$ cat src/rtl/regfile_bypass.sv
// regfile_bypass: multi-ported register file with byte-lane masked writes,
// optional same-cycle write-to-read forwarding and a per-register busy
// scoreboard used by decode to detect pending producers.
module regfile_bypass #(
  parameter int WIDTH  = 16,
  parameter int NREGS  = 8,
  parameter int AW     = 3,
  parameter int BYPASS = 1
) (
  input  logic               clk,
  input  logic               reset,
  input  logic [AW-1:0]      raddr1,
  input  logic [AW-1:0]      raddr2,
  output logic [WIDTH-1:0]   rdata1,
  output logic [WIDTH-1:0]   rdata2,
  output logic               busy1,
  output logic               busy2,
  input  logic               we,
  input  logic [AW-1:0]      waddr,
  input  logic [WIDTH/8-1:0] wbe,
  input  logic [WIDTH-1:0]   wdata,
  input  logic               issue,
  input  logic [AW-1:0]      issue_addr
);

  localparam int NLANES = WIDTH / 8;
  localparam bit BYP_EN = (BYPASS != 0);

  // Architectural state and its next-state values
  logic [WIDTH-1:0] mem_q [NREGS];
  logic [WIDTH-1:0] mem_d [NREGS];
  logic [NREGS-1:0] busy_q;
  logic [NREGS-1:0] busy_d;

  // Bit-level write mask expanded from the byte-lane enables
  logic [WIDTH-1:0] lane_mask;

  // One-hot write / issue decode; out-of-range addresses match nothing,
  // which is what makes writes and issues to them harmless no-ops.
  logic [NREGS-1:0] wr_sel;
  logic [NREGS-1:0] iss_sel;

  for (genvar gi = 0; gi < NLANES; gi++) begin : g_lane
    assign lane_mask[8*gi +: 8] = {8{wbe[gi]}};
  end

  for (genvar gi = 0; gi < NREGS; gi++) begin : g_dec
    assign wr_sel[gi]  = we    && (waddr      == AW'(gi));
    assign iss_sel[gi] = issue && (issue_addr == AW'(gi));
  end

  // Next state: merge enabled lanes on write; a new issue outranks a
  // retiring write to the same register, so set wins over clear.
  always_comb begin
    for (int i = 0; i < NREGS; i++) begin
      mem_d[i]  = mem_q[i];
      busy_d[i] = busy_q[i];
      if (wr_sel[i]) begin
        mem_d[i]  = (mem_q[i] & ~lane_mask) | (wdata & lane_mask);
        busy_d[i] = 1'b0;
      end
      if (iss_sel[i]) begin
        busy_d[i] = 1'b1;
      end
    end
  end

  // State register; reset overrides any write or issue in the same cycle
  always_ff @(posedge clk) begin
    if (reset) begin
      for (int i = 0; i < NREGS; i++) begin
        mem_q[i] <= '0;
      end
      busy_q <= '0;
    end else begin
      mem_q  <= mem_d;
      busy_q <= busy_d;
    end
  end

  // Read ports: both share the same structure, gathered into small arrays
  logic [AW-1:0]    raddr_p [2];
  logic [WIDTH-1:0] rdata_p [2];
  logic             busy_p  [2];

  assign raddr_p[0] = raddr1;
  assign raddr_p[1] = raddr2;

  for (genvar gi = 0; gi < 2; gi++) begin : g_rd
    logic [WIDTH-1:0] stored;
    logic             stored_busy;
    logic             addr_ok;
    logic             fwd;
    logic [WIDTH-1:0] rdata_c;
    logic             busy_c;

    // Asynchronous lookup; an address past the last register reads as zero
    always_comb begin
      stored      = '0;
      stored_busy = 1'b0;
      addr_ok     = 1'b0;
      for (int i = 0; i < NREGS; i++) begin
        if (raddr_p[gi] == AW'(i)) begin
          stored      = mem_q[i];
          stored_busy = busy_q[i];
          addr_ok     = 1'b1;
        end
      end
    end

    // Forwarding: present exactly the value the register will hold after
    // this edge, and report it not busy since the operand is available now.
    // A simultaneous issue to the same register only shows up next cycle.
    always_comb begin
      fwd     = BYP_EN && addr_ok && we && (waddr == raddr_p[gi]);
      rdata_c = stored;
      busy_c  = stored_busy;
      if (fwd) begin
        rdata_c = (stored & ~lane_mask) | (wdata & lane_mask);
        busy_c  = 1'b0;
      end
    end

    assign rdata_p[gi] = rdata_c;
    assign busy_p[gi]  = busy_c;
  end

  assign rdata1 = rdata_p[0];
  assign rdata2 = rdata_p[1];
  assign busy1  = busy_p[0];
  assign busy2  = busy_p[1];

endmodule

$ cat config.mk
export PLATFORM = asap7
export DESIGN_NAME = regfile_bypass
export DESIGN_NICKNAME = d
export VERILOG_FILES = /design/src/rtl/regfile_bypass.sv
export SDC_FILE = /design/constraint.sdc
export NUM_CORES = 1
export LEC_CHECK = 0
export ABC_AREA = 0
export BUFFER_PORTS_ARGS = -buffer_cell BUFx2_ASAP7_75t_R
export CORE_UTILIZATION = 55
export CORNER = TC
export DETAILED_ROUTE_END_ITERATION = 10
export PLACE_DENSITY_LB_ADDON = 0.05
export SYNTH_ARGS = -nofsm -noshare
export SYNTH_HDL_FRONTEND = slang
export SYNTH_SLANG_ARGS = --single-unit
$ cat constraint.sdc
# times in ps, capacitances in fF
create_clock -name clk -period 260 [get_ports clk]
set_input_delay 26 -clock clk [delete_from_list [all_inputs] [get_ports clk]]
set_output_delay 26 -clock clk [all_outputs]
set_load 5 [all_outputs]
---- Yosys cells after proc, flatten, opt, wreduce, memory -nomap -nowiden ----
Cells that the tools add are included.
storage, ports and cells
  register bits ........................... 136
  input port bits ......................... 34
  word-level logic and storage cells ...... 168
operators by class
  equal/unequal tests ..................... 30
  multiplexer cells ....................... 68
  bitwise logic cells ..................... 22
  reductions and logical operators ........ 32
operator list
  kind                                                              count
  16-bit two-way mux                                                18
  16-bit AND                                                        11
  16-bit bitwise OR                                                 10
  1-bit two-way mux                                                 50
  3-bit == test (second input constant)                             16
  3-bit by 2-bit == test with 1-bit output (second input constant)  8
  1-bit logical AND                                                 20
  16-bit inverter                                                   1
  2-bit nonzero test                                                8
  3-bit by 1-bit == test with 1-bit output (second input constant)  4
  3-bit zero test                                                   4
  3-bit == test                                                     2

---- Depth between registers and ports, before layout ----
Gate-level depths: netlist (run 1).
  word-level depth ........................ 12
  gate-level depth with buffers ........... 8

---- Least setup slack after synthesis (run 1) ----
No wires, ideal clock.
  kind .................................... input to output
  start ................................... input raddr1[0]
  end ..................................... output rdata1[0]
  arrival time ............................ 207.3 ps
  setup slack ............................. 26.7 ps
  cell stages on the path ................. 8
  buffers on the path ..................... 3
  cells stage by stage .................... BUFx6f -> NAND2x2 -> OR2x2 -> BUFx12f -> BUFx12f -> OAI22x1 -> OR3x1 -> OA33x2
on the way
  cells in the longest elaborated chain, start to end .. 12
  elaborated cells on any way between the ends .. 30
  classes of those cells .................. eq/ne: 8; mux: 17; bitwise: 2; reduce/logical: 3
ends and longest elaborated chain
  element                                                                RTL line  source
  start, declared                                                        12        input logic [AW-1:0] raddr1,
  3-bit zero test                                                        103       if (raddr_p[gi] == AW'(i)) begin
  16-bit two-way mux or 1-bit two-way mux (tied branches) (8 in series)  103
  16-bit AND or 1-bit logical AND (tied branches)                        119, 115
  16-bit bitwise OR or 1-bit logical AND (tied branches)                 119, 115
  16-bit two-way mux (*)                                                 118       if (fwd) begin
  end, declared                                                          14        output logic [WIDTH-1:0] rdata1,
Every way passes the cells marked *; elsewhere a longest branch is shown, timed or not.

---- Worst setup path after layout (run 1) ----
  start ................................... register mem_q[47] (netlist name)
  end ..................................... output rdata1[15]
on the way
  cells in the longest elaborated chain, start to end .. 6
ends and longest elaborated chain
  element                               RTL line  source
  start, declared                       30        logic [WIDTH-1:0] mem_q [NREGS];
  start signal, assigned                76        mem_q <= mem_d;
  16-bit two-way mux (*) (3 in series)  103
  16-bit AND                            119       rdata_c = (stored & ~lane_mask) | (wdata & lane_mask);
  16-bit bitwise OR                     119
  16-bit two-way mux (*)                118
Marks and branches as above.

==> reports/results.tsv, run 1 <==
stage	metric	value	unit
clocking	clockRootBuffer	BUFx4	
drt	ant_nets	0	
cells_and_area	final_cell_mix	146 x BUFx3, 136 x DFFHQNx1, 133 x NAND2x1, 133 x OAI22x1, 128 x OA211x2	
run_status	outcome	finished, violations left	
drt	wl_per_cell	2.70	um
timing	final.setup.worst_slack	-32.0	ps
cells_and_area	utilization	69.1	%
synth	yosys.area_share.simple	19.6	%
drt	routed_via_density	8.47	
drt	m3_length	1370	um
job	maxCapViolations	0	
cells_and_area	final_common_cell	BUFx3	
die	io_pins	68	
worst_setup_path	timing.rr.start	mem_q[5]	
worst_setup_path	end_kind	output pin	
synth	synthXorXnorAreaFrac	0.891	%
worst_setup_path	timing.rr.end	mem_q[5]	
synth	syn_nets	824	
worst_setup_path	cp-startpoint	mem_q[47]	
drt	vias	9494	
die	initial_utilization	55.7	%
timing	slew_headroom	38.8	%
worst_setup_path	cp.arrival	266	ps
synth	syn_area_per_cell	0.145	um^2
drt	drt_iter0_drc	270	
die	coreArea	206	um^2
global_routing	gr-total-overflow	0	
synth	synth_fa_ha_area_share	0	%
synth	ys_types	37	
clocking	clock_latency	84	ps
timing	period_share	112	%
global_routing	grt_pass1_vias	8453	
die	die_w	16.4	um
die	die_area	270	um^2
cells_and_area	antennaDiodeCount	0	
worst_setup_path	r2r_setup_slack	92	ps
timing	skew	0	ps
worst_setup_path	endpoint	rdata1[15]	
cells_and_area	nets	1036	
clocking	htree_levels	4	
placement	globalplace.congestion	0.585	
synth	yosys_warnings	1	
worst_setup_path	required	234	ps
power	leakage	161	nW
synth	yosysSeqAreaShare	34.6	%
worst_setup_path	worst-path-max-fanout	3	
timing	finalMaxSlewViolations	0	
global_routing	grt_use_total	13.7	%
drt	dr.pass1.iters	5	
timing	hold_viol_final	0	
clocking	cts.sinks	136	
drt	drcViolationCount	0	
drt	wl_m4	465	um
power	peakVddDrop	5.77	mV
clocking	numCtsBuffers	17	
placement	dp_hpwl	2030	um
cells_and_area	syn2layout_area_growth	23.9	%
synth	yosys_register_bits	136	
run_status	violations	setup timing	
timing	finalCriticalPeriod	292	ps
timing	rsz0062_at_grt	true	
clocking	cts.path.max_buffers	2	
worst_setup_path	start_kind	flop	
clocking	cts_tree	built	
synth	synth_comb_area_leader	compound AO/OA/AOI/OAI gates	
worst_setup_path	crit_type	reg2out	
worst_setup_path	r2r_cells	5	
worst_setup_path	critPathMaxStageDelay	65	ps
worst_setup_path	crit_slowest_cell	DFFHQNx1	
die	fp-row-count	53	
worst_hold_path	hp-class	in2reg	
global_routing	grt_max_degree	131	
timing	fmax	3.42	GHz
timing	tns	-850	ps
global_routing	grt_first_pass_wirelength	4610	um
synth	syn-cell-area	115	um^2
timing	max_slew.worst_pin.slew	196	ps
clocking	cts.clk_slew.worst_paths	15	ps
drt	wirelength_m2	1130	um
power	p_total	1.64	mW
placement	portBuffers	67	
timing	finalSetupViolations	34	
synth	syn_inst	790	
drt	routed_wl	3030	um
synth	synth_compound_area_share	34.7	%
cells_and_area	drive_gt1_share	51.5	%
power	power.density	11600	mW/mm^2
die	die_h	16.4	um
worst_setup_path	path_cells	OAI22x1, OR3x1, OA33x2, BUFx6f	
-- metrics by stage --
step                hold slack [ps]  cell area [um^2]  cells  worst slack [ps]
detailed placement             54.9               120    931             -22.7
floorplan                      38.2               115    790              26.7
global placement               54.0               120    931             -21.0
CTS                           0.439               139   1092             -33.5
finish                         3.97               142   1121             -32.0
global route                   1.09               142   1121             -43.2
-- worst max-delay path, delay by kind of cell (launching register included) --
family	cells	cell delay, ps
compound gates	2	58
simple gates	1	35
flops	1	65
buf+inv	1	22
-- cell type report --
type                       count  area [um^2]
inverter                      19         1.65
tap                          106         3.09
fill                        1041         63.6
timing repair buffer         282         28.1
clock inverter                 4        0.394
sequential                   136         39.7
clock buffer                  28         5.88
multi-input combinational    546         63.2
-- Yosys cell counts --
cell,number,area [um^2]
AND3x2,1,0.102
NOR2x2,2,0.292
OA33x2,14,2.04
AOI21x1,2,0.233
OA22x2,2,0.292
XOR2x1,3,0.525
INVx1,16,0.700
NAND2x2,15,2.19
NAND2x1,133,11.6
OR3x1,34,2.97
AND3x4,2,0.408
OR5x1,19,2.22
DFFHQNx1,136,39.7
OA21x2,24,2.45
CKINVDCx16,2,0.875
OR4x1,3,0.306
AND2x2,6,0.525
BUFx2,33,2.41
BUFx10,2,0.408
XNOR2x1,1,0.175
XNOR2x2,2,0.321
AND3x1,2,0.175
BUFx4f,7,0.816
BUFx6f,27,3.94
AND4x2,1,0.117
AND4x1,2,0.204
NOR2x1,6,0.525
BUFx3,14,1.22
AO21x1,3,0.262
OA222x2,1,0.175
BUFx4,2,0.204
OA211x2,128,14.9
OAI22x1,133,19.4
INVx2,1,0.0583
OR2x2,4,0.350
BUFx12f,4,1.05
AND2x4,3,0.437
-- timing repair --
action,CTS,global route
endpoints found under the hold margin,136,3
setup endpoints to repair,34,34
hold buffers,28,2
pin swaps,83,39
gates resized for setup,100,0
setup buffers,101,27
-- worst min-delay path by stage --
stage	from	endpoint	slack [ps]	depth (start not counted)
floorplan	issue_addr[1]	busy_q[4]	38	2
global placement	reset	busy_q[5]	54	2
detailed placement	reset	busy_q[4]	55	2
CTS	reset	busy_q[3]	0.4	4
global route	issue	busy_q[1]	1	4
finish	issue	busy_q[1]	4	4
-- where the power goes --
part,leakage (nW),switching (mW),internal [mW]
combinational,122,0.131,0.115
sequential,29.9,0.0161,0.643
clock,9.30,0.263,0.477
total,161,0.410,1.23
-- registers in the layout (all words and copies together), names as in the netlist --
register / cells
mem_q: 128
busy_q: 8
-- per-layer routing --
metal / track usage, % / part of all wire, %
M2: 34.8 / 37
M3: 25.1 / 45
M4: 4.81 / 15
M5: 2.48 / 1.8
M6: 0 / 0.033
M7: 0 / 0
-- kinds of logic after synthesis --
family	count (synthesis)
XOR/XNOR	6
buffers and inverters	108
flip-flops	136
AO/OA/AOI/OAI	307
AND/OR/NAND/NOR	233
No activity file was read; power rests on OpenSTA's default activity.
==> run 2, diff against run 1 <==
- PLACE_DENSITY_LB_ADDON: 0.05 -> 0.25
- RECOVER_POWER: default -> 25
==> reports/results.tsv, run 2 (synthesis gave the netlist of run 1 again) <==
stage	metric	value	unit	change
cells_and_area	final_common_cell	BUFx3		
drt	drcViolationCount	0		unchanged
die	die_w	16.4	um	unchanged
timing	max_slew.worst_pin.slew	405	ps	+209 ps
drt	routed_wl	2930	um	-3.3%
cells_and_area	antennaDiodeCount	0		unchanged
cells_and_area	utilization	68.9	%	-0.21 points
clocking	cts.sinks	136		unchanged
worst_setup_path	required	234	ps	about the same
timing	finalCriticalPeriod	292	ps	-0.302 ps
clocking	clock_latency	84	ps	about the same
die	coreArea	206	um^2	unchanged
worst_setup_path	timing.rr.start	busy_q[5]		
clocking	cts.path.max_buffers	2		unchanged
timing	tns	-2024	ps	-1174 ps
timing	finalMaxSlewViolations	107		+107
timing	final.setup.worst_slack	-31.7	ps	+0.302 ps
power	p_total	1.58	mW	-3.9%
drt	dr.pass1.iters	4		-1
run_status	outcome	finished, violations left		
timing	skew	0	ps	unchanged
cells_and_area	final_cell_mix	142 x BUFx3, 136 x DFFHQNx1, 135 x NAND2x1, 133 x OAI22x1, 128 x OA211x2		
placement	dp_hpwl	1940	um	-4.1%
die	die_area	270	um^2	unchanged
timing	slew_headroom	-26.7	%	-65 points
cells_and_area	nets	1040		+0.39%
worst_setup_path	cp.arrival	266	ps	about the same
global_routing	grt_first_pass_wirelength	4440	um	-3.7%
die	initial_utilization	55.7	%	unchanged
placement	place_area	121	um^2	+0.68%
drt	wl_per_cell	2.60	um	-3.6%
placement	portBuffers	67		unchanged
cells_and_area	fin_area	142	um^2	-0.31%
power	peakVddDrop	6.08	mV	+5.3%
die	die_h	16.4	um	unchanged
clocking	cts_tree	built		
worst_setup_path	critPathMaxStageDelay	65	ps	about the same
cells_and_area	fin_cells	1124		+0.27%
worst_setup_path	worst-path-max-fanout	3		unchanged
worst_setup_path	end_kind	output pin		
timing	hold_viol_final	0		unchanged
worst_hold_path	hp-start	wdata[5]		
worst_setup_path	start_kind	flop		
placement	globalplace.congestion	0.610		+4.4%
cells_and_area	largest-register	mem_q		
worst_setup_path	path_cells	OAI22x1, OR3x1, OA33x2, BUFx6f		
worst_setup_path	crit_type	reg2out		
drt	ant_nets	0		unchanged
clocking	clockRootBuffer	BUFx4		
cells_and_area	largest_reg_flops	128		unchanged
clocking	htree_levels	4		unchanged
die	fp-row-count	53		unchanged
clocking	cts.clk_slew.worst_paths	16	ps	about the same
global_routing	grt_pass1_vias	8344		-1.3%
worst_hold_path	hp-class	in2reg		
global_routing	grt_use_total	13.0	%	-0.66 points
timing	period_share	112	%	-0.12 points
worst_setup_path	cp-startpoint	mem_q[47]		
placement	pre_cts_ws	-21.3	ps	+1.40 ps
die	io_pins	68		unchanged
clocking	numCtsBuffers	17		unchanged
global_routing	gr-total-overflow	0		unchanged
timing	hold_ws	4.60	ps	+0.634 ps
run_status	violations	slew limit, setup timing		
drt	vias	9492		-0.021%
timing	fmax	3.43	GHz	+0.10%
cells_and_area	syn2layout_area_growth	23.5	%	
timing	rsz0062_at_grt	true		
cells_and_area	n_fill_cell	917		-12%
job	maxCapViolations	0		unchanged
placement	place_inst	937		+0.64%
power	power.density	11200	mW/mm^2	-3.6%
timing	finalSetupViolations	107		+210%
worst_setup_path	crit_slowest_cell	DFFHQNx1		
cells_and_area	drive_gt1_share	51.2	%	-0.35 points
power	leakage	160	nW	-0.48%
drt	drt_iter0_drc	287		+6.3%
global_routing	grt_max_degree	131		unchanged
cells_and_area	top_regs	mem_q: 128 flops, busy_q: 8 flops		
drt	routed_via_density	8.44		-0.29%
run 2: layout make-up:
cell class,count,area (um^2),area share (%)
Timing Repair Buffer,286,28.5,20.1
Multi-Input combinational cell,546,62.9,44.4
Clock inverter,10,1.15,0.814
Tap cell,106,3.09,2.18
Inverter,19,1.63,1.15
Clock buffer,21,4.65,3.29
Sequential cell,136,39.7,28.0
run 2: worst max-delay path, delay by kind of cell, from the launching register on:
kind,cells,cell delay (ps)
compound gates,2,59
flops,1,65
buf+inv,1,22
simple gates,1,35
run 2: metal layers:
| layer | GRT usage, % | vias to the layer above | wire [um] |
|---|---|---|---|
| M1 | - | 3421 | - |
| M2 | 32.5 | 5176 | 1060 |
| M3 | 24.6 | 818 | 1380 |
| M4 | 4.37 | 75 | 429 |
| M5 | 2.19 | 2 | 50 |
| M6 | 0 | 0 | 0 |
| M7 | 0 | - | 0 |
run 2: final timing paths:
path,cells after the start,slack (ps),end
min,3,5,mem_q[69]
max reg2reg,5,88,busy_q[5]
min reg2reg,2,82,busy_q[0]
max,4,-32,rdata1[15]
run 2: where the power goes:
part / internal (mW) / switching, mW / total (mW)
registers: 0.642 / 0.0161 / 0.658
logic: 0.115 / 0.130 / 0.245
clock network: 0.398 / 0.280 / 0.678
run 2: repair_timing:
action / CTS / global route
setup endpoints to repair: 34 / 34
setup buffers: 100 / 26
resized for setup: 100 / 0
hold buffers: 29 / 1
pin swaps: 73 / 38
hold endpoints to repair: 136 / 2
